The PDK used here is IHP SG13G2 with a modified .lib file: the timing, capacitance and power values were changed, while the .lef, .gds and wire RC files are unchanged. All results below are for the modified .lib, and differ from what the original PDK gives.

`config.mk`:
```
export PLATFORM = ihp-sg13g2
export DESIGN_NAME = vga_pattern_gen
export DESIGN_NICKNAME = d
export VERILOG_FILES = /design/src/rtl/vga_pattern_gen.sv
export SDC_FILE = /design/constraint.sdc
export NUM_CORES = 1
export LEC_CHECK = 0
export BUFFER_PORTS_ARGS = -buffer_cell sg13g2_buf_4
export CORE_ASPECT_RATIO = 1.1
export CORE_MARGIN = 20
export CORE_UTILIZATION = 55
export DETAILED_ROUTE_END_ITERATION = 10
export LIB_FILES = /design/modified/sg13g2_stdcell_typ_1p20V_25C.lib
export PLACE_DENSITY = 0.78
export SYNTH_ARGS = -nofsm -noshare
export SYNTH_HDL_FRONTEND = slang
export SYNTH_SLANG_ARGS = --single-unit
export TNS_END_PERCENT = 50
```
`constraint.sdc`:
```
create_clock -name CLK -period 5.6 [get_ports CLK]
set_clock_uncertainty 0.15 [all_clocks]
set_input_delay 1.4 -clock CLK [delete_from_list [all_inputs] [get_ports CLK]]
set_output_delay 1.4 -clock CLK [all_outputs]
set_load 0.05 [all_outputs]
```
`src/rtl/vga_pattern_gen.sv`:
```
// VGA timing and test-pattern generator: four patterns, key-stepped mode.
// Define VGA_BORDER_EN to draw an all-ones border around the active area.
module vga_pattern_gen #(
    parameter int CLK_DIV   = 2,
    parameter int H_ACTIVE  = 640,
    parameter int H_FP      = 16,
    parameter int H_SYNC    = 96,
    parameter int H_BP      = 48,
    parameter int V_ACTIVE  = 480,
    parameter int V_FP      = 10,
    parameter int V_SYNC    = 2,
    parameter int V_BP      = 33,
    parameter int SYNC_POL  = 0,
    parameter int COLOR_W   = 4,
    parameter int BAR_COUNT = 8
) (
    input  logic               CLK,
    input  logic               RESET,
    input  logic               MODE_STEP,
    input  logic               INVERT,
    output logic               VGA_HS,
    output logic               VGA_VS,
    output logic [COLOR_W-1:0] VGA_R,
    output logic [COLOR_W-1:0] VGA_G,
    output logic [COLOR_W-1:0] VGA_B,
    output logic               DE,
    output logic               FRAME_START,
    output logic [1:0]         MODE
);

    localparam int H_TOTAL = H_ACTIVE + H_FP + H_SYNC + H_BP;
    localparam int V_TOTAL = V_ACTIVE + V_FP + V_SYNC + V_BP;
    localparam int BAR_W   = H_ACTIVE / BAR_COUNT;
    localparam int BAR_H   = V_ACTIVE / BAR_COUNT;
    localparam int DIV_W   = (CLK_DIV > 1) ? $clog2(CLK_DIV) : 1;
    localparam int HC_W    = $clog2(H_TOTAL + 1);
    localparam int VC_W    = $clog2(V_TOTAL + 1);
    localparam int SH_W    = (BAR_W > 1) ? $clog2(BAR_W) : 1;
    localparam int SV_W    = (BAR_H > 1) ? $clog2(BAR_H) : 1;
    localparam int BI_W    = ($clog2(BAR_COUNT + 1) > 3) ?
                             $clog2(BAR_COUNT + 1) : 3;

    localparam logic [DIV_W-1:0] DIV_LAST = DIV_W'(CLK_DIV - 1);
    localparam logic [HC_W-1:0]  H_LAST   = HC_W'(H_TOTAL - 1);
    localparam logic [HC_W-1:0]  H_ACT    = HC_W'(H_ACTIVE);
    localparam logic [HC_W-1:0]  HS_BEG   = HC_W'(H_ACTIVE + H_FP);
    localparam logic [HC_W-1:0]  HS_END   = HC_W'(H_ACTIVE + H_FP + H_SYNC);
    localparam logic [VC_W-1:0]  V_LAST   = VC_W'(V_TOTAL - 1);
    localparam logic [VC_W-1:0]  V_ACT    = VC_W'(V_ACTIVE);
    localparam logic [VC_W-1:0]  VS_BEG   = VC_W'(V_ACTIVE + V_FP);
    localparam logic [VC_W-1:0]  VS_END   = VC_W'(V_ACTIVE + V_FP + V_SYNC);
    localparam logic [SH_W-1:0]  SH_LAST  = SH_W'(BAR_W - 1);
    localparam logic [SV_W-1:0]  SV_LAST  = SV_W'(BAR_H - 1);
    localparam logic [BI_W-1:0]  BI_MAX   = BI_W'(BAR_COUNT);
    localparam logic             SYNC_ON  = (SYNC_POL != 0);
`ifdef VGA_BORDER_EN
    localparam logic [HC_W-1:0]  H_ALAST  = HC_W'(H_ACTIVE - 1);
    localparam logic [VC_W-1:0]  V_ALAST  = VC_W'(V_ACTIVE - 1);
`endif

    logic [DIV_W-1:0]   div_q, div_d;
    logic [HC_W-1:0]    h_cnt_q, h_cnt_d;
    logic [VC_W-1:0]    v_cnt_q, v_cnt_d;
    logic [SH_W-1:0]    sub_h_q, sub_h_d;
    logic [SV_W-1:0]    sub_v_q, sub_v_d;
    logic [BI_W-1:0]    bx_q, bx_d;
    logic [BI_W-1:0]    by_q, by_d;
    logic [2:0]         frame_cnt_q, frame_cnt_d;
    logic [1:0]         pending_q, pending_d;
    logic [1:0]         mode_q, mode_d;
    logic               hs_q, hs_d;
    logic               vs_q, vs_d;
    logic               de_q, de_d;
    logic               fs_q, fs_d;
    logic [COLOR_W-1:0] r_q, r_d;
    logic [COLOR_W-1:0] g_q, g_d;
    logic [COLOR_W-1:0] b_q, b_d;

    logic                 pe;
    logic                 h_last;
    logic                 v_last;
    logic                 frame_end;
    logic                 active;
    logic                 in_bars;
    logic [2:0]           code;
    logic [3*COLOR_W-1:0] rgb;

    assign pe        = (div_q == DIV_LAST);
    assign h_last    = (h_cnt_q == H_LAST);
    assign v_last    = (v_cnt_q == V_LAST);
    assign frame_end = h_last && v_last;

    // Pixel colour from the pre-increment counters.
    always_comb begin
        active  = (h_cnt_q < H_ACT) && (v_cnt_q < V_ACT);
        in_bars = (bx_q < BI_MAX) && (by_q < BI_MAX);
        case (mode_q)
            2'd0:    code = 3'd7 - bx_q[2:0];
            2'd1:    code = 3'd7 - by_q[2:0];
            2'd2:    code = (3'd7 - bx_q[2:0]) ^ (3'd7 - by_q[2:0]);
            default: code = frame_cnt_q;
        endcase
        if (!in_bars) begin
            code = 3'd0;
        end
        rgb = {{COLOR_W{code[2]}}, {COLOR_W{code[1]}}, {COLOR_W{code[0]}}};
        if (INVERT) begin
            rgb = ~rgb;
        end
`ifdef VGA_BORDER_EN
        if (h_cnt_q == '0 || h_cnt_q == H_ALAST ||
            v_cnt_q == '0 || v_cnt_q == V_ALAST) begin
            rgb = '1;
        end
`endif
        if (!active) begin
            rgb = '0;
        end
    end

    always_comb begin
        div_d       = pe ? '0 : div_q + DIV_W'(1);
        pending_d   = MODE_STEP ? pending_q + 2'd1 : pending_q;
        h_cnt_d     = h_cnt_q;
        v_cnt_d     = v_cnt_q;
        sub_h_d     = sub_h_q;
        sub_v_d     = sub_v_q;
        bx_d        = bx_q;
        by_d        = by_q;
        frame_cnt_d = frame_cnt_q;
        mode_d      = mode_q;
        hs_d        = hs_q;
        vs_d        = vs_q;
        de_d        = de_q;
        fs_d        = fs_q;
        r_d         = r_q;
        g_d         = g_q;
        b_d         = b_q;
        if (pe) begin
            if (h_last) begin
                h_cnt_d = '0;
                sub_h_d = '0;
                bx_d    = '0;
                if (v_last) begin
                    v_cnt_d = '0;
                    sub_v_d = '0;
                    by_d    = '0;
                end else begin
                    v_cnt_d = v_cnt_q + VC_W'(1);
                    if (sub_v_q == SV_LAST) begin
                        sub_v_d = '0;
                        if (by_q != BI_MAX) by_d = by_q + BI_W'(1);
                    end else begin
                        sub_v_d = sub_v_q + SV_W'(1);
                    end
                end
            end else begin
                h_cnt_d = h_cnt_q + HC_W'(1);
                // Bar index saturates: anything past the last bar is black.
                if (sub_h_q == SH_LAST) begin
                    sub_h_d = '0;
                    if (bx_q != BI_MAX) bx_d = bx_q + BI_W'(1);
                end else begin
                    sub_h_d = sub_h_q + SH_W'(1);
                end
            end
            if (frame_end) begin
                frame_cnt_d = frame_cnt_q + 3'd1;
                mode_d      = pending_d;
            end
            hs_d = ((h_cnt_q >= HS_BEG) && (h_cnt_q < HS_END)) ?
                   SYNC_ON : ~SYNC_ON;
            vs_d = ((v_cnt_q >= VS_BEG) && (v_cnt_q < VS_END)) ?
                   SYNC_ON : ~SYNC_ON;
            de_d = active;
            fs_d = (h_cnt_q == '0) && (v_cnt_q == '0);
            r_d  = rgb[3*COLOR_W-1:2*COLOR_W];
            g_d  = rgb[2*COLOR_W-1:COLOR_W];
            b_d  = rgb[COLOR_W-1:0];
        end
    end

    always_ff @(posedge CLK or posedge RESET) begin
        if (RESET) begin
            div_q       <= '0;
            h_cnt_q     <= '0;
            v_cnt_q     <= '0;
            sub_h_q     <= '0;
            sub_v_q     <= '0;
            bx_q        <= '0;
            by_q        <= '0;
            frame_cnt_q <= '0;
            pending_q   <= '0;
            mode_q      <= '0;
            hs_q        <= ~SYNC_ON;
            vs_q        <= ~SYNC_ON;
            de_q        <= 1'b0;
            fs_q        <= 1'b0;
            r_q         <= '0;
            g_q         <= '0;
            b_q         <= '0;
        end else begin
            div_q       <= div_d;
            h_cnt_q     <= h_cnt_d;
            v_cnt_q     <= v_cnt_d;
            sub_h_q     <= sub_h_d;
            sub_v_q     <= sub_v_d;
            bx_q        <= bx_d;
            by_q        <= by_d;
            frame_cnt_q <= frame_cnt_d;
            pending_q   <= pending_d;
            mode_q      <= mode_d;
            hs_q        <= hs_d;
            vs_q        <= vs_d;
            de_q        <= de_d;
            fs_q        <= fs_d;
            r_q         <= r_d;
            g_q         <= g_d;
            b_q         <= b_d;
        end
    end

    assign VGA_HS      = hs_q;
    assign VGA_VS      = vs_q;
    assign VGA_R       = r_q;
    assign VGA_G       = g_q;
    assign VGA_B       = b_q;
    assign DE          = de_q;
    assign FRAME_START = fs_q;
    assign MODE        = mode_q;

endmodule

```
`ihp-sg13g2_excerpts/config.mk`:
```
# Some lines of ihp-sg13g2/config.mk
# The design's config.mk overrides what is set with ?=.
export DONT_USE_CELLS += \
sg13g2_lgcp_1 \
sg13g2_sighold \
sg13g2_slgcp_1 \
sg13g2_dfrbp_2
export IO_PLACER_V ?= Metal2
export IO_PLACER_H ?= Metal3
export CORE_MARGIN ?= 17.5
export PLACE_DENSITY ?= 0.65
export MIN_ROUTING_LAYER    ?= Metal2
export MAX_ROUTING_LAYER    ?= Metal5
```
`ihp-sg13g2_excerpts/tech.lef`:
```
# Some lines of ihp-sg13g2/lef/sg13g2_tech.lef
LAYER Metal2
  TYPE ROUTING ;
  DIRECTION VERTICAL ;
  PITCH 0.48 ;
  WIDTH 0.20 ;
END Metal2
LAYER Metal3
  TYPE ROUTING ;
  DIRECTION HORIZONTAL ;
  PITCH 0.42 ;
  WIDTH 0.20 ;
END Metal3
LAYER Metal4
  TYPE ROUTING ;
  DIRECTION VERTICAL ;
  PITCH 0.48 ;
  WIDTH 0.20 ;
END Metal4
LAYER Metal5
  TYPE ROUTING ;
  DIRECTION HORIZONTAL ;
  PITCH 0.42 ;
  WIDTH 0.20 ;
END Metal5
# Some lines of ihp-sg13g2/lef/sg13g2_stdcell.lef
SITE CoreSite
  CLASS CORE ;
  SIZE 0.48 BY 3.78 ;
END CoreSite
```
`ihp-sg13g2_excerpts/setRC.tcl`:
```
# Some lines of ihp-sg13g2/setRC.tcl
# Resistance in kohm and capacitance in pF, per um of wire. Final timing uses extracted values instead.
set_layer_rc -layer Metal2 -resistance 2.53519E-03 -capacitance 1.69121E-04
set_layer_rc -layer Metal3 -resistance 1.54329E-03 -capacitance 1.82832E-04
set_layer_rc -layer Metal4 -resistance 6.31424E-04 -capacitance 1.66454E-04
set_layer_rc -layer Metal5 -resistance 6.84051E-04 -capacitance 8.57431E-05
set_wire_rc -signal -resistance 2.07259E-03 -capacitance 1.73072E-04
set_wire_rc -clock -resistance 2.48603E-03 -capacitance 1.44812E-04
```
`ihp-sg13g2_excerpts/modified/cells.lib`:
```
/* modified .lib (not the original values) */
/* An excerpt, not the whole library; the values are the modified ones that the flow read. Cells:
   for some kinds of gate, the type with the most total area after synthesis of run 1. It also
   covers part of the worst setup path after synthesis of run 1. Some of that path's arcs have their
   delay table, with only the index points near the path's slews and loads. Further tables are
   examples, with their first few index points only. Everything else is left out. */
/* /design/modified/sg13g2_stdcell_typ_1p20V_25C.lib (modified) */
library (sg13g2_stdcell_typ_1p20V_25C) {
  delay_model : table_lookup;
  capacitive_load_unit (1,pf);
  leakage_power_unit : "1pW";
  time_unit : "1ns";
  voltage_unit : "1V";
  nom_voltage : 1.2;
  power_lut_template (POWER_7x7ds1) {
    variable_1 : input_transition_time;
    variable_2 : total_output_net_capacitance;
  }
  lu_table_template (TIMING_DELAY_7x7ds1) {
    variable_1 : input_net_transition;
    variable_2 : total_output_net_capacitance;
  }
  power_lut_template (passive_POWER_7x1ds1) {
    variable_1 : input_transition_time;
  }
  cell (sg13g2_a21oi_1) {
    area : 9.072;
    cell_leakage_power : 219.796;
    pin (Y) {
      direction : "output";
      function : "!((A1*A2)+B1)";
      max_capacitance : 0.3;
      timing () {
        related_pin : "A1";
        timing_sense : negative_unate;
        timing_type : combinational;
        cell_rise (TIMING_DELAY_7x7ds1) {
          index_1 ("0.0186, 0.0966, 0.174");
          index_2 ("0.001, 0.0234, 0.039");
          values ( \
            "0.0910058, 0.346684, 0.521348", \
            "0.140937, 0.409654, 0.585141", \
            "0.168269, 0.462597, 0.640316" \
          );
        }
      }
    }
    pin (A1) {
      direction : "input";
      capacitance : 0.00319476;
      rise_capacitance : 0.00316508;
      fall_capacitance : 0.00322444;
    }
    pin (A2) {
      direction : "input";
      capacitance : 0.00323246;
      rise_capacitance : 0.00328157;
      fall_capacitance : 0.00318335;
    }
    pin (B1) {
      direction : "input";
      capacitance : 0.00305099;
      rise_capacitance : 0.00312573;
      fall_capacitance : 0.00297626;
    }
  }
  cell (sg13g2_and2_1) {
    area : 9.072;
    cell_leakage_power : 148.619;
    pin (X) {
      direction : "output";
      function : "(A*B)";
      max_capacitance : 0.3;
      timing () {
        related_pin : "A";
        timing_sense : positive_unate;
        timing_type : combinational;
        cell_rise (TIMING_DELAY_7x7ds1) {
          index_1 ("0.0186, 0.0966");
          index_2 ("0.001, 0.0234");
          values ( \
            "0.114032, 0.232341", \
            "0.169398, 0.289381" \
          );
        }
      }
    }
    pin (A) {
      direction : "input";
      capacitance : 0.00244086;
      rise_capacitance : 0.0024426;
      fall_capacitance : 0.00243911;
    }
    pin (B) {
      direction : "input";
      capacitance : 0.00243468;
      rise_capacitance : 0.00248592;
      fall_capacitance : 0.00238343;
    }
  }
  cell (sg13g2_buf_1) {
    area : 7.2576;
    cell_leakage_power : 140.103;
    pin (X) {
      direction : "output";
      function : "A";
      max_capacitance : 0.3;
      timing () {
        related_pin : "A";
        timing_sense : positive_unate;
        timing_type : combinational;
        cell_rise (TIMING_DELAY_7x7ds1) {
          index_1 ("0.174, 0.3294");
          index_2 ("0.039, 0.0648");
          values ( \
            "0.417969, 0.558244", \
            "0.480063, 0.619704" \
          );
        }
      }
    }
    pin (A) {
      direction : "input";
      capacitance : 0.00183335;
      rise_capacitance : 0.00185711;
      fall_capacitance : 0.00180958;
    }
  }
  cell (sg13g2_dfrbpq_1) {
    area : 48.9888;
    cell_leakage_power : 781.089;
    pin (Q) {
      direction : "output";
      function : "IQ";
      max_capacitance : 0.3;
      timing () {
        related_pin : "CLK";
        timing_sense : non_unate;
        timing_type : rising_edge;
        cell_rise (TIMING_DELAY_7x7ds1) {
          index_1 ("0.0186, 0.0966, 0.174");
          index_2 ("0.039, 0.0648, 0.108");
          values ( \
            "0.301954, 0.383886, 0.520164", \
            "0.345573, 0.427096, 0.563464", \
            "0.374685, 0.456196, 0.592522" \
          );
        }
      }
    }
    pin (CLK) {
      direction : "input";
      capacitance : 0.0026312;
      rise_capacitance : 0.00282088;
      fall_capacitance : 0.00240989;
      internal_power () {
        rise_power (passive_POWER_7x1ds1) {
          index_1 ("0.0186, 0.0966, 0.174");
          values ( \
            "0.00972118, 0.00938124, 0.00940447" \
          );
        }
      }
    }
    pin (D) {
      direction : "input";
      capacitance : 0.00134864;
      rise_capacitance : 0.00133905;
      fall_capacitance : 0.00135823;
    }
    pin (RESET_B) {
      direction : "input";
      capacitance : 0.00483233;
      rise_capacitance : 0.00484176;
      fall_capacitance : 0.00482446;
    }
    ff (IQ,IQN) {
      clear : "RESET_B'";
      clocked_on : "CLK";
      next_state : "D";
    }
  }
  cell (sg13g2_inv_1) {
    area : 5.4432;
    cell_leakage_power : 103.955;
    pin (Y) {
      direction : "output";
      function : "!(A)";
      max_capacitance : 0.3;
      timing () {
        related_pin : "A";
        timing_sense : negative_unate;
        timing_type : combinational;
        cell_rise (TIMING_DELAY_7x7ds1) {
          index_1 ("0.0186, 0.0966");
          index_2 ("0.001, 0.0234");
          values ( \
            "0.0220042, 0.0908397", \
            "0.0426217, 0.136296" \
          );
        }
      }
    }
    pin (A) {
      direction : "input";
      capacitance : 0.0030395;
      rise_capacitance : 0.00309435;
      fall_capacitance : 0.00298465;
    }
  }
  cell (sg13g2_mux2_1) {
    area : 18.144;
    cell_leakage_power : 364.582;
    pin (X) {
      direction : "output";
      function : "(!S*A0)+(S*A1)";
      max_capacitance : 0.3;
      timing () {
        related_pin : "A0";
        timing_sense : positive_unate;
        timing_type : combinational;
        cell_rise (TIMING_DELAY_7x7ds1) {
          index_1 ("0.0186, 0.0966");
          index_2 ("0.001, 0.0234, 0.039");
          values ( \
            "0.0878716, 0.166418, 0.21579", \
            "0.127371, 0.206288, 0.255768" \
          );
        }
      }
    }
    pin (A0) {
      direction : "input";
      capacitance : 0.00300299;
      rise_capacitance : 0.00304885;
      fall_capacitance : 0.00295713;
    }
    pin (A1) {
      direction : "input";
      capacitance : 0.00311538;
      rise_capacitance : 0.00316105;
      fall_capacitance : 0.00306971;
    }
    pin (S) {
      direction : "input";
      capacitance : 0.00545433;
      rise_capacitance : 0.00550432;
      fall_capacitance : 0.00540435;
    }
  }
  cell (sg13g2_nand2_1) {
    area : 7.2576;
    cell_leakage_power : 156.804;
    pin (Y) {
      direction : "output";
      function : "!(A*B)";
      max_capacitance : 0.3;
      timing () {
        related_pin : "A";
        timing_sense : negative_unate;
        timing_type : combinational;
        cell_rise (TIMING_DELAY_7x7ds1) {
          index_1 ("0.0186, 0.0966");
          index_2 ("0.001, 0.0234, 0.039");
          values ( \
            "0.0333955, 0.127685, 0.191241", \
            "0.0642472, 0.190384, 0.256208" \
          );
        }
      }
      internal_power () {
        related_pin : "B";
        rise_power (POWER_7x7ds1) {
          index_1 ("0.0186, 0.0966, 0.174");
          index_2 ("0.001, 0.0234");
          values ( \
            "0.00289641, 0.00311548", \
            "0.00266989, 0.00291335", \
            "0.00284264, 0.00282178" \
          );
        }
      }
    }
    pin (A) {
      direction : "input";
      capacitance : 0.00305909;
      rise_capacitance : 0.0031033;
      fall_capacitance : 0.00301487;
    }
    pin (B) {
      direction : "input";
      capacitance : 0.00315681;
      rise_capacitance : 0.00328179;
      fall_capacitance : 0.00303181;
    }
  }
  cell (sg13g2_nor2_1) {
    area : 7.2576;
    cell_leakage_power : 120.239;
    pin (Y) {
      direction : "output";
      function : "!(A+B)";
      max_capacitance : 0.3;
      timing () {
        related_pin : "A";
        timing_sense : negative_unate;
        timing_type : combinational;
        cell_rise (TIMING_DELAY_7x7ds1) {
          index_1 ("0.0186, 0.0966");
          index_2 ("0.001, 0.0234, 0.039");
          values ( \
            "0.0784426, 0.323355, 0.491242", \
            "0.122692, 0.381555, 0.550006" \
          );
        }
      }
    }
    pin (A) {
      direction : "input";
      capacitance : 0.0026758;
      rise_capacitance : 0.00265072;
      fall_capacitance : 0.00270088;
    }
    pin (B) {
      direction : "input";
      capacitance : 0.00256877;
      rise_capacitance : 0.00263364;
      fall_capacitance : 0.0025039;
    }
  }
  cell (sg13g2_o21ai_1) {
    area : 9.072;
    cell_leakage_power : 212.755;
    pin (Y) {
      direction : "output";
      function : "!((A1+A2)*B1)";
      max_capacitance : 0.3;
      timing () {
        related_pin : "A1";
        timing_sense : negative_unate;
        timing_type : combinational;
        cell_rise (TIMING_DELAY_7x7ds1) {
          index_1 ("0.0186, 0.0966, 0.174");
          index_2 ("0.001, 0.0234");
          values ( \
            "0.0748625, 0.250462", \
            "0.10679, 0.286756", \
            "0.12755, 0.317817" \
          );
        }
      }
      internal_power () {
        related_pin : "B1";
        rise_power (POWER_7x7ds1) {
          index_1 ("0.0186, 0.0966");
          index_2 ("0.001, 0.0234, 0.039");
          values ( \
            "0.00184697, 0.00240706, 0.00239875", \
            "0.00167971, 0.00214965, 0.00219215" \
          );
        }
      }
    }
    pin (A1) {
      direction : "input";
      capacitance : 0.00343898;
      rise_capacitance : 0.00353346;
      fall_capacitance : 0.0033445;
    }
    pin (A2) {
      direction : "input";
      capacitance : 0.00340741;
      rise_capacitance : 0.00359809;
      fall_capacitance : 0.00321673;
    }
    pin (B1) {
      direction : "input";
      capacitance : 0.00327382;
      rise_capacitance : 0.00336561;
      fall_capacitance : 0.00318203;
    }
  }
  cell (sg13g2_or3_1) {
    area : 12.7008;
    cell_leakage_power : 118.265;
    pin (X) {
      direction : "output";
      function : "(A+B+C)";
      max_capacitance : 0.3;
      timing () {
        related_pin : "A";
        timing_sense : positive_unate;
        timing_type : combinational;
        cell_rise (TIMING_DELAY_7x7ds1) {
          index_1 ("0.0186, 0.0966, 0.174");
          index_2 ("0.001, 0.0234");
          values ( \
            "0.0916701, 0.18772", \
            "0.149728, 0.246337", \
            "0.189199, 0.28736" \
          );
        }
      }
    }
    pin (A) {
      direction : "input";
      capacitance : 0.0028796;
      rise_capacitance : 0.00289134;
      fall_capacitance : 0.00286786;
    }
    pin (B) {
      direction : "input";
      capacitance : 0.00280567;
      rise_capacitance : 0.00284646;
      fall_capacitance : 0.00276488;
    }
    pin (C) {
      direction : "input";
      capacitance : 0.00266742;
      rise_capacitance : 0.00277432;
      fall_capacitance : 0.00256053;
    }
  }
  cell (sg13g2_xnor2_1) {
    area : 14.5152;
    cell_leakage_power : 379.796;
    pin (Y) {
      direction : "output";
      function : "!(A^B)";
      max_capacitance : 0.3;
      timing () {
        related_pin : "A";
        timing_sense : non_unate;
        timing_type : combinational;
        cell_rise (TIMING_DELAY_7x7ds1) {
          index_1 ("0.0186, 0.0966");
          index_2 ("0.001, 0.0234");
          values ( \
            "0.0810502, 0.277758", \
            "0.122087, 0.325689" \
          );
        }
      }
    }
    pin (A) {
      direction : "input";
      capacitance : 0.0053407;
      rise_capacitance : 0.00537223;
      fall_capacitance : 0.00530917;
    }
    pin (B) {
      direction : "input";
      capacitance : 0.00483389;
      rise_capacitance : 0.00485413;
      fall_capacitance : 0.00481366;
    }
  }
}
```
The following results are with the modified .lib, not the original.
The excerpt's cells in the synthesized netlist of run 1
{"lib_cell": "dfrbpq_1", "count": 56, "area_um2": 2743.4}
{"lib_cell": "o21ai_1", "count": 34, "area_um2": 308.4}
{"lib_cell": "nand2_1", "count": 35, "area_um2": 254.0}
{"lib_cell": "xnor2_1", "count": 15, "area_um2": 217.7}
{"lib_cell": "a21oi_1", "count": 20, "area_um2": 181.4}
{"lib_cell": "buf_1", "count": 21, "area_um2": 152.4}
{"lib_cell": "mux2_1", "count": 8, "area_um2": 145.2}
{"lib_cell": "nor2_1", "count": 16, "area_um2": 116.1}
{"lib_cell": "and2_1", "count": 8, "area_um2": 72.6}
{"lib_cell": "or3_1", "count": 5, "area_um2": 63.5}
{"lib_cell": "inv_1", "count": 10, "area_um2": 54.4}
{"lib_cell": "types not in the excerpt (20)", "count": 102, "area_um2": 1101.2}
{"lib_cell": "all cells", "count": 330, "area_um2": 5410.4}

Cell delays on the worst setup path before layout of run 1
Ideal clock, no wire load.
{"block": "synth_launch", "path_kind": "reg2out", "launch_clock_arrival_ns": 0.0000}
{"lib_cell": "dfrbpq_1", "arc": "CLK to Q", "edge_in_out": "rise to rise", "in_slew_ns": 0.0000, "output_load_pF": 0.0588, "cell_delay_ns": 0.3547}
{"lib_cell": "buf_1", "arc": "A to X", "edge_in_out": "rise to rise", "in_slew_ns": 0.2795, "output_load_pF": 0.0500, "cell_delay_ns": 0.5198}
{"block": "synth_capture", "arrival_ns": 0.8744, "t_required_ns": 4.0500, "path_slack_ns": 3.1756}

The following results are with the modified .lib, not the original.
==> impl_results.md, run 1 <==
- Initial detailed-routing violation count: 167
- Worst path setup slack after routing: 2.31 ns
- Run status: finished, final reports clean
- Max Fanout on Critical Path: 8
- Detailed-route via count: 2,311
- Dominant synthesized flop cell: dfrbpq_1
- Crit-path max cell delay: 0.82 ns
- Pin count of the biggest net entering global routing: 9
- Post-cts resize count: 0
- Power spent charging and discharging nets: 96.0 uW
- Fin. max-slew vios: 0
- Power share of the combinational group: 4.7%
- Antenna diode count: 0
- Floorplan Core Area: 9250 um2
- Master of the slowest instance on the critical path: nor4_2
- Initial Utilization: 58.5%
- Mean instance size in the synthesized netlist: 16.4 um2
- Critical path start-end classification: reg2reg
- Number of antenna violations at the first check in global routing: 0
- Crit-path leading delay family: simple AND/OR/NAND/NOR gates
- Final Routed Wirelength: 8.10 mm
- Final worst-path cycle share: 58.8%
- Final RePlAce weighted congestion: 0.461
- Internal Pwr Total: 536 uW
- PortBufs: 21
- Number of violations of the max-capacitance limit: 0
- Cell Pwr Density: 110 nW/um2
- Leading cell type in the layout, fill and taps excluded: dfrbpq_1
- Number of synthesized register bits: 56
- Synth warn: 1
- Total grt overflow: 0
- TritonCTS Buffers: 9
- Maximum achievable frequency: 0.304 GHz
- Hold Buf Count CTS: 0
- Final hold slack: 0.207 ns
- Clock transition at the register clock pins on the worst setup and hold paths after CTS: 0.10 ns
- Crit path buffers/inverters: 1
- Antenna viol nets, final: 0
- First-pass GRT wire length: 13.4 mm
- Remaining max-slew budget at the tightest pin: 59.2%
- Fraction of the yosys area taken by sequential cells: 50.7%
- Average wire per cell in the routed design: 23.1 um
- Final critical delay including setup and external delays: 3.29 ns
- Total number of nets in the final design: 356
- Metal2 WL: 4.35 mm
- DRC viols: 0
- Share of total power in sequential cells: 75.1%
- Metal3 Wirelength: 3.49 mm
- Number of buffers on the longest clock path: 2
- Total number of clock tree sinks: 56
- Hold Violations, Final: 0
- Post-DP HPWL: 6.16 mm
- Crit start category: flop
- Metal4 WL: 258 um
- Fill cells: 481
- Static Leakage: 0.410 uW
- Part of the total power dissipated in the clock network: 20.2%
- Clock latency at the later pin of the worst-skew pair: 0.48 ns
- Chip height: 144 um
- Total negative slack for setup checks: 0 ns
- Slew at the pin closest to its max-slew limit: 1.02 ns
- Clock tree from TritonCTS: built
- Synthesized Nets: 334
- Cell count after synthesis: 330
- Most frequent cells in the layout: dfrbpq_1 (56), nand2_1 (35), o21ai_1 (34), buf_4 (30), a21oi_1 (20)
- Worst ir drop on vdd: 855 uV
- Top-Level Pins: 22
- Row cnt: 26
- Setup Buffers After CTS: 0
- Synth cell types: 31
- Post-route total power: 632 uW
- Root buf cell: buf_4
- Die Area: 19,400 um2
- Post-Syn Area: 5410 um2
- Critical Path RT: 5.81 ns
- Arrival time of the worst setup path: 3.50 ns
- Cells along the critical path: nand4_1, nor4_2, buf_1, and2_1, nand3_1, xnor2_1
- Ratio of cells with drive above 1 in the final layout: 10.0%
- Net Sw Frac: 15.2%
- Worst slack after detailed placement: 2.10 ns
- RSZ-0062 raised after global routing: no
- Iteration count of the initial detailed-routing pass: 4
- Well tap count: 0
- Chip width: 135 um
- Vias per inst: 6.60
- H-Tree Depth: 3
- Pins over their fanout limit: 0
- Path type of the worst min-delay path: reg2reg
- Number of setup violations in the final report: 0
- Number of global-route vias before repair: 2,312
- CP endpoint kind: flop
- Growth of design area from synthesis to finish: 5.97%
- Total track usage: 5.94%
-- worst paths after layout --
check	startpoint	end	slack (ns)	depth (start not counted)
min reg2reg	VGA_HS	VGA_HS	0.21	2
max in group asynchronous	RESET	VGA_G[2]	2.64	5
min	VGA_HS	VGA_HS	0.21	2
min in group asynchronous	RESET	h_cnt_q[1]	1.17	2
max reg2reg	h_cnt_q[0]	frame_cnt_q[2]	2.31	6
max	h_cnt_q[0]	frame_cnt_q[2]	2.31	6
-- sequential cells by signal, indices dropped and copies added (netlist names), 3 cells and up --
name,flops
bx_q,4
by_q,4
frame_cnt_q,3
h_cnt_q,10
sub_h_q,7
sub_v_q,6
v_cnt_q,10
-- per-layer routing --
| layer | part of all wire [%] | global-route usage, % |
|---|---|---|
| Metal4 | 3.2 | 0 |
| Metal5 | 0 | 0 |
| Metal3 | 43 | 9.03 |
| Metal2 | 54 | 15.4 |
-- cell families after synthesis --
kind of cell | count (synthesis) | synth area share [%]
xor+xnor | 19 | 5.10
simple gates | 146 | 24.8
buf+inv | 37 | 5.37
compound gates | 64 | 11.3
mux | 8 | 2.68
flops | 56 | 50.7
-- synth_stat cells (all sizes together) (9+ instances only) --
master	number	share of area [%]
a21oi	21	3.6
buf	27	4.4
dfrbpq	56	51
inv	10	1.0
nand2	35	4.7
nand2b	9	1.6
nand3	19	3.2
nand4	9	1.8
nor2	18	2.5
nor2b	12	2.0
nor3	9	1.5
o21ai	34	5.7
xnor2	15	4.0
-- worst register-to-register path, stage by stage, from the launching register on --
cell and delay [ns]:
dfrbpq_1 0.30, nand4_1 0.48, nor4_2 0.82, buf_1 0.62, and2_1 0.43, nand3_1 0.21, xnor2_1 0.17
-- metrics by stage --
step	cell area, um2	instances	util [%]
6_report	5730	350	62.0
4_1_cts	5730	350	62.0
3_3_place_gp	5600	341	60.6
2_1_floorplan	5410	330	-
3_5_place_dp	5600	341	60.6
5_1_grt	5730	350	62.0
-- power groups by stage --
stage / clock, uW / combinational, uW / sequential [uW]
floorplan: 0 / 18.8 / 489
global placement: 0 / 29.9 / 487
detailed placement: 0 / 30.3 / 488
CTS: 134 / 30.5 / 474
global route: 149 / 31.9 / 474
finish: 128 / 29.7 / 475
-- layout make-up --
class	instances	area [um2]	share of cell area (%)
inverters	10	54.4	0.949
clock buffers	9	131	2.28
repair buffers	38	428	7.47
flip-flops and latches	56	2740	47.8
multi-input cells	237	2380	41.5
(Power assumes the default switching activity.)
==> run 2: changes to the inputs <==
--- a/config.mk
+++ b/config.mk
@@ -5,13 +5,14 @@
 export SDC_FILE = /design/constraint.sdc
 export NUM_CORES = 1
 export LEC_CHECK = 0
+export ABC_AREA = 1
 export BUFFER_PORTS_ARGS = -buffer_cell sg13g2_buf_4
 export CORE_ASPECT_RATIO = 1.1
 export CORE_MARGIN = 20
-export CORE_UTILIZATION = 55
+export CORE_UTILIZATION = 54
 export DETAILED_ROUTE_END_ITERATION = 10
 export LIB_FILES = /design/modified/sg13g2_stdcell_typ_1p20V_25C.lib
-export PLACE_DENSITY = 0.78
+export PLACE_DENSITY = 0.8
 export SYNTH_ARGS = -nofsm -noshare
 export SYNTH_HDL_FRONTEND = slang
 export SYNTH_SLANG_ARGS = --single-unit
==> constraint.sdc (replaced) <==
create_clock -name CLK -period 2.7 [get_ports CLK]
set_clock_uncertainty 0.15 [all_clocks]
set_input_delay 0.675 -clock CLK [delete_from_list [all_inputs] [get_ports CLK]]
set_output_delay 0.675 -clock CLK [all_outputs]
set_load 0.05 [all_outputs]
The following results are with the modified .lib, not the original.
==> run 2 against run 1 <==
  * Highest routed layer unchanged
  * Clock power is 110% higher
  * Sequential power rose by 110%
  * Core utilization fell by 1.1 points
  * Routed wire length grew 9.8%
  * Worst hold slack improved by 0.019 ns
  * Global-route usage is 0.35 points higher
  * Largest power group unchanged
  * First-iteration DRC count decreased by 26%
  * Critical path depth is 3 higher
  * Count of clock-buffer cells in the layout unchanged
==> impl_results.md, run 2 <==
- Pins over their fanout limit: 0 (unchanged)
- Average wire per cell in the routed design: 20.8 um (was 23.1 um)
- Dominant cells by area after synthesis: dfrbpq_1 (49%), nand2_1 (10%), o21ai_1 (9.4%) (was dfrbpq_1 (51%), o21ai_1 (5.7%), nand2_1 (4.7%))
- CP endpoint kind: flop (unchanged)
- Chip height: 147 um (was 144 um)
- Utilization after layout: 60.9% (was 62.0%)
- Post-Syn Area: 5590 um2 (was 5410 um2)
- Initial detailed-routing violation count: 124 (was 167)
- PortBufs: 21 (unchanged)
- Path type of the worst min-delay path: reg2reg (unchanged)
- Cell count of the worst hold path: 2 (unchanged)
- Chip width: 137 um (was 135 um)
- Total track usage: 6.29% (was 5.94%)
- Worst path setup slack after routing: 0.327 ns (was 2.31 ns)
- Fraction of the yosys area taken by sequential cells: 49.1% (was 50.7%)
- Cell Pwr Density: 220 nW/um2 (was 110 nW/um2)
- Area share of the largest cell type after synthesis: 49.1% (was 50.7%)
- Register-to-register setup slack: 0.33 ns (was 2.31 ns)
- Remaining max-slew budget at the tightest pin: 76.6% (was 59.2%)
- Clock tree from TritonCTS: built (unchanged)
- Top-Level Pins: 22 (unchanged)
- Critical R2R Capture: by_q[0] (was frame_cnt_q[2])
- Hold Buf Count CTS: 0 (unchanged)
- Number of buffers on the longest clock path: 2 (unchanged)
- Total number of clock tree sinks: 56 (unchanged)
- Mean instance size in the synthesized netlist: 14.1 um2 (was 16.4 um2)
- Arrival time of the worst setup path: 2.59 ns (was 3.50 ns)
- Post-DP HPWL: 7.00 mm (was 6.16 mm)
- Well tap count: 0 (unchanged)
- RSZ-0062 raised after global routing: no (unchanged)
- Antenna diode count: 0 (unchanged)
- Vias per inst: 5.78 (was 6.60)
- Regs by FF count: h_cnt_q: 10 flops, v_cnt_q: 10 flops, sub_h_q: 7 flops (unchanged)
- Max Fanout on Critical Path: 8 (unchanged)
- Antenna viol nets, final: 0 (unchanged)
- Final RePlAce weighted congestion: 0.528 (was 0.461)
- Detailed-route via count: 2,466 (was 2,311)
- Final critical delay including setup and external delays: 2.37 ns (was 3.29 ns)
- Number of antenna violations at the first check in global routing: 0 (unchanged)
- Most frequent cells in the layout: nand2_1 (79), inv_1 (77), o21ai_1 (58), dfrbpq_1 (56), nand3_1 (34) (was dfrbpq_1 (56), nand2_1 (35), o21ai_1 (34), buf_4 (30), a21oi_1 (20))
- Hold Violations, Final: 0 (unchanged)
- Post-cts resize count: 0 (unchanged)
- Final Routed Wirelength: 8.89 mm (was 8.10 mm)
- Die Area: 20,100 um2 (was 19,400 um2)
- Fin. max-slew vios: 0 (unchanged)
- Number of synthesized register bits: 56 (unchanged)
- Number of violations of the max-capacitance limit: 0 (unchanged)
- Ratio of cells with drive above 1 in the final layout: 10.1% (was 10.0%)
- Total grt overflow: 0 (unchanged)
- Synthesized Nets: 400 (was 334)
- Maximum achievable frequency: 0.421 GHz (was 0.304 GHz)
- Growth of design area from synthesis to finish: 7.27% (was 5.97%)
- Depth of the most critical reg-to-reg path: 9 (was 6)
- Leading cell type in the layout, fill and taps excluded: nand2_1 (was dfrbpq_1)
- Clock transition at the register clock pins on the worst setup and hold paths after CTS: 0.10 ns (about the same)
- Root buf cell: buf_4 (unchanged)
- Crit start category: flop (unchanged)
- Floorplan Core Area: 9850 um2 (was 9250 um2)
- Static Leakage: 0.445 uW (was 0.410 uW)
- Number of global-route vias before repair: 2,455 (was 2,312)
- Initial Utilization: 56.8% (was 58.5%)
- Run status: finished, final reports clean (unchanged)
- Total negative slack for setup checks: 0 ns (unchanged)
- First-pass GRT wire length: 14.7 mm (was 13.4 mm)
- Number of setup violations in the final report: 0 (unchanged)
- Library cell with the highest instance count after synthesis: nand2_1 (was dfrbpq_1)
- Setup Buffers After CTS: 0 (unchanged)
- Worst ir drop on vdd: 2100 uV (was 855 uV)
- Critical Path RT: 2.92 ns (was 5.81 ns)
- Final worst-path cycle share: 87.9% (was 58.8%)
- Total number of nets in the final design: 433 (was 356)
- Iteration count of the initial detailed-routing pass: 4 (unchanged)
- Dominant synthesized flop cell: dfrbpq_1 (unchanged)
- Pin count of the biggest net entering global routing: 9 (unchanged)
- Row cnt: 27 (was 26)
- H-Tree Depth: 3 (unchanged)
- Crit path capture: by_q[0] (was frame_cnt_q[2])
- Worst slack after detailed placement: 0.427 ns (was 2.10 ns)
- Dominant cell type by area after synthesis: dfrbpq_1 (unchanged)
- TritonCTS Buffers: 9 (unchanged)
- DRC viols: 0 (unchanged)
- Synth cell types: 24 (was 31)
- Critical path start-end classification: reg2reg (unchanged)
- Ranking of synthesized cells by instance count: nand2_1 (79), inv_1 (77), o21ai_1 (58), dfrbpq_1 (56), nand3_1 (34) (was dfrbpq_1 (56), nand2_1 (35), o21ai_1 (34), buf_1 (21), a21oi_1 (20))
- Slew at the pin closest to its max-slew limit: 0.586 ns (was 1.02 ns)
- Synth warn: 1 (unchanged)
- Reg2reg start: h_cnt_q[9] (was h_cnt_q[0])
- Post-route total power: 1320 uW (was 632 uW)
- Clock latency at the later pin of the worst-skew pair: 0.50 ns (was 0.48 ns)
- Cell count after synthesis: 396 (was 330)
- First element of the critical path: h_cnt_q[9] (was h_cnt_q[0])
-- run 2: changes by cell type after synthesis, moves of 6 or more --
cell     delta
buf_1       -8
nor2_1      -6
mux2_1      -8
nand2_1    +44
a21oi_1    -13
nand3_1    +15
inv_1      +67
o21ai_1    +24
and2_1      -8
nor2b_1     -9
-- run 2: cell families (layout without fill, tap and decap cells) --
kind of cell           count (synthesis)  in the layout  share of synthesized area (%)
AND/OR/NAND/NOR                      156            156                           23.4
buffers and inverters                 94            125                           10.6
AO/OA/AOI/OAI                         67             67                           11.0
flip-flops                            56             56                           49.1
XOR/XNOR                              23             23                           5.97
-- run 2: metrics by stage --
step                      hold slack [ns]  instance area [um2]  cells
final                               0.227                 5990    427
after global routing                0.247                 5990    427
after CTS                           0.227                 5990    427
after detailed placement            0.195                 5860    418
after global placement              0.174                 5860    418
after floorplan                     0.168                 5590    396
-- run 2: how the worst min path moves through the flow --
stage                     slack [ns]         end  startpoint
after floorplan                 0.17  h_cnt_q[0]  h_cnt_q[0]
final                           0.23      VGA_VS      VGA_VS
after CTS                       0.23      VGA_VS      VGA_VS
after global placement          0.17      VGA_VS      VGA_VS
after global routing            0.25      VGA_HS      VGA_HS
after detailed placement        0.20      VGA_VS      VGA_VS
-- run 2: worst max-delay path, cell delays in order (launching register included) --
cell and delay [ns]:
dfrbpq_1 0.31, nand2_1 0.15, inv_1 0.06, nand3_1 0.27, nor2_2 0.44, buf_1 0.42, nand2_1 0.20, o21ai_1 0.15
o21ai_1 0.07, inv_1 0.03
-- run 2: area by class of cell --
cell class,count,area (um2)
fill,541,3850
inverter,77,419
multi-input combinational,246,2260
sequential,56,2740
clock buffer,9,131
timing repair buffer,39,446
-- run 2: per-layer routing --
metal | wire length [um] | vias to the layer above | share of wire (%) | track usage, %
Metal1 | - | 1353 | - | -
Metal2 | 4880 | 1073 | 55 | 16.8
Metal3 | 3730 | 40 | 42 | 9.37
Metal4 | 272 | 0 | 3.1 | 0
Metal5 | 0 | - | 0 | 0
-- run 2: power breakdown --
part | total (uW) | switching [uW] | internal, uW
clock network | 274 | 164 | 110
logic | 59.6 | 36.2 | 23.3
registers | 983 | 5.87 | 977
==> run 3: changes to the inputs <==
--- a/config.mk
+++ b/config.mk
@@ -6,7 +6,7 @@
 export NUM_CORES = 1
 export LEC_CHECK = 0
 export ABC_AREA = 1
-export BUFFER_PORTS_ARGS = -buffer_cell sg13g2_buf_4
+export BUFFER_PORTS_ARGS = -buffer_cell sg13g2_buf_2
 export CORE_ASPECT_RATIO = 1.1
 export CORE_MARGIN = 20
 export CORE_UTILIZATION = 54
The following results are with the modified .lib, not the original.
==> run 3 against run 2 <==
  * Via count rose by 4.1%
  * First-iteration DRC count fell by 5.6%
  * Largest power group unchanged
  * Worst hold slack got worse by 0.023 ns
  * Routed wire length fell by 2.2%
  * Critical path type unchanged
  * Worst setup slack got worse by 0.032 ns
==> impl_results.md, run 3 (synthesis results as in run 2) <==
- Run status: finished, final reports clean (unchanged)
- Growth of design area from synthesis to finish: 5.36% (was 7.27%)
- Iteration count of the initial detailed-routing pass: 4 (unchanged)
- Row cnt: 27 (unchanged)
- Max Fanout on Critical Path: 8 (unchanged)
- RSZ-0062 raised after global routing: no (unchanged)
- Clock tree from TritonCTS: built (unchanged)
- Leading cell type in the layout, fill and taps excluded: nand2_1 (unchanged)
- Total number of nets in the final design: 435 (was 433)
- Hold Buf Count CTS: 0 (unchanged)
- Ratio of cells with drive above 1 in the final layout: 9.09% (was 10.1%)
- Path type of the worst min-delay path: reg2reg (unchanged)
- TritonCTS Buffers: 9 (unchanged)
- Vias per inst: 5.99 (was 5.78)
- Initial detailed-routing violation count: 117 (was 124)
- Final Routed Wirelength: 8.69 mm (was 8.89 mm)
- Critical Path RT: 2.91 ns (was 2.92 ns)
- Number of antenna violations at the first check in global routing: 0 (unchanged)
- Maximum achievable frequency: 0.416 GHz (was 0.421 GHz)
- Crit start category: flop (unchanged)
- Total number of clock tree sinks: 56 (unchanged)
- Final RePlAce weighted congestion: 0.527 (was 0.528)
- Worst path setup slack after routing: 0.295 ns (was 0.327 ns)
- Root buf cell: buf_4 (unchanged)
- Worst slack after detailed placement: 0.347 ns (was 0.427 ns)
- First-pass GRT wire length: 14.5 mm (was 14.7 mm)
- Internal Pwr Total: 1110 uW (about the same)
- Critical path start-end classification: reg2reg (unchanged)
- Average wire per cell in the routed design: 20.3 um (was 20.8 um)
- Final hold slack: 0.203 ns (was 0.227 ns)
- Remaining max-slew budget at the tightest pin: 75.6% (was 76.6%)
- Pins over their fanout limit: 0 (unchanged)
- Metal4 WL: 202 um (was 272 um)
- Metal3 Wirelength: 3.83 mm (was 3.73 mm)
- Arrival time of the worst setup path: 2.62 ns (was 2.59 ns)
- DRC viols: 0 (unchanged)
- Antenna diode count: 0 (unchanged)
- Power share of the combinational group: 4.2% (was 4.5%)
- Post-DP HPWL: 6.89 mm (was 7.00 mm)
- Total grt overflow: 0 (unchanged)
- Total negative slack for setup checks: 0 ns (unchanged)
- Number of violations of the max-capacitance limit: 0 (unchanged)
- Number of global-route vias before repair: 2,468 (was 2,455)
- Worst ir drop on vdd: 1850 uV (was 2100 uV)
- Metal2 WL: 4.66 mm (was 4.88 mm)
- Setup Buffers After CTS: 0 (unchanged)
- Clock transition at the register clock pins on the worst setup and hold paths after CTS: 0.10 ns (about the same)
- Fill cells: 528 (was 541)
- Clock latency at the later pin of the worst-skew pair: 0.50 ns (about the same)
- Regs by FF count: h_cnt_q: 10 flops, v_cnt_q: 10 flops, sub_h_q: 7 flops (unchanged)
- Area of the multi-input gates: 2260 um2 (unchanged)
- Die Area: 20,100 um2 (unchanged)
- Final critical delay including setup and external delays: 2.41 ns (was 2.37 ns)
- Post-cts resize count: 0 (unchanged)
- Post-route total power: 1310 uW (was 1320 uW)
- Antenna viol nets, final: 0 (unchanged)
- PortBufs: 21 (unchanged)
- Uppermost layer routed: Metal4 (unchanged)
- Final worst-path cycle share: 89.1% (was 87.9%)
- Well tap count: 0 (unchanged)
- Hold Violations, Final: 0 (unchanged)
- Power spent charging and discharging nets: 199 uW (was 206 uW)
- H-Tree Depth: 3 (unchanged)
- Top-Level Pins: 22 (unchanged)
- Floorplan Core Area: 9850 um2 (unchanged)
- Chip height: 147 um (unchanged)
- Part of the total power dissipated in the clock network: 20.5% (was 20.8%)
- Slew at the pin closest to its max-slew limit: 0.612 ns (was 0.586 ns)
- CP endpoint kind: flop (unchanged)
- Initial Utilization: 56.8% (unchanged)
- Most frequent cells in the layout: nand2_1 (79), inv_1 (77), o21ai_1 (58), dfrbpq_1 (56), nand3_1 (34) (unchanged)
- Share of total power in sequential cells: 75.3% (was 74.7%)
- Number of buffers on the longest clock path: 2 (unchanged)
- Chip width: 137 um (unchanged)
- Fin. max-slew vios: 0 (unchanged)
- Detailed-route via count: 2,568 (was 2,466)
- Cell Pwr Density: 222 nW/um2 (was 220 nW/um2)
- FF/Latch Area: 2740 um2 (unchanged)
- Total track usage: 6.21% (was 6.29%)
- Number of setup violations in the final report: 0 (unchanged)
- Static Leakage: 0.459 uW (was 0.445 uW)
- Net Sw Frac: 15.2% (was 15.6%)
- Pin count of the biggest net entering global routing: 9 (unchanged)
[run 3: cell count changes in the layout (fill, tap and decap cells not counted), sizes merged]
cell  before  now
buf       48   50
[run 3: final timing paths]
path                       cells after the start        from  slack [ns]          to
max                                            8  h_cnt_q[9]        0.29  h_cnt_q[8]
min                                            2      VGA_VS        0.20      VGA_VS
max reg2reg                                    8  h_cnt_q[9]        0.29  h_cnt_q[8]
min reg2reg                                    2      VGA_VS        0.20      VGA_VS
max in group asynchronous                      4       RESET        0.99  h_cnt_q[5]
min in group asynchronous                      2       RESET        0.34          DE
[run 3: layout make-up]
cell class                      count  share of cell area (%)
Multi-Input combinational cell    246                    38.3
Sequential cell                    56                    46.6
Clock buffer                        9                    2.22
Inverter                           77                    7.12
Timing Repair Buffer               41                    5.76
[run 3: through the flow]
step | util [%] | instances | area, um2
after floorplan | - | 396 | 5590
after global placement | 58.5 | 420 | 5760
after detailed placement | 58.5 | 420 | 5760
after CTS | 59.8 | 429 | 5890
after global routing | 59.8 | 429 | 5890
final | 59.8 | 429 | 5890
[run 3: critical path: stages, from the launching register on]
cell      delay, ns
dfrbpq_1       0.31
nand2_1        0.14
inv_1          0.05
nand3_1        0.24
nor3_2         0.57
inv_1          0.26
buf_2          0.35
o21ai_1        0.08
a21oi_1        0.10
[run 3: per-layer routing]
layer,up-vias,global-route usage (%)
Metal5,-,0
Metal4,0,0.0468
Metal3,50,9.39
Metal2,1166,16.3
Metal1,1352,-
[run 3: power groups by stage]
stage          Combinational, uW  Sequential [uW]  Clock, uW
2_1_floorplan               37.6             1010          0
3_3_place_gp                54.8             1010          0
4_1_cts                     55.7              983        280
5_1_grt                     59.3              983        309
3_5_place_dp                55.3             1010          0
6_report                    54.5              984        267
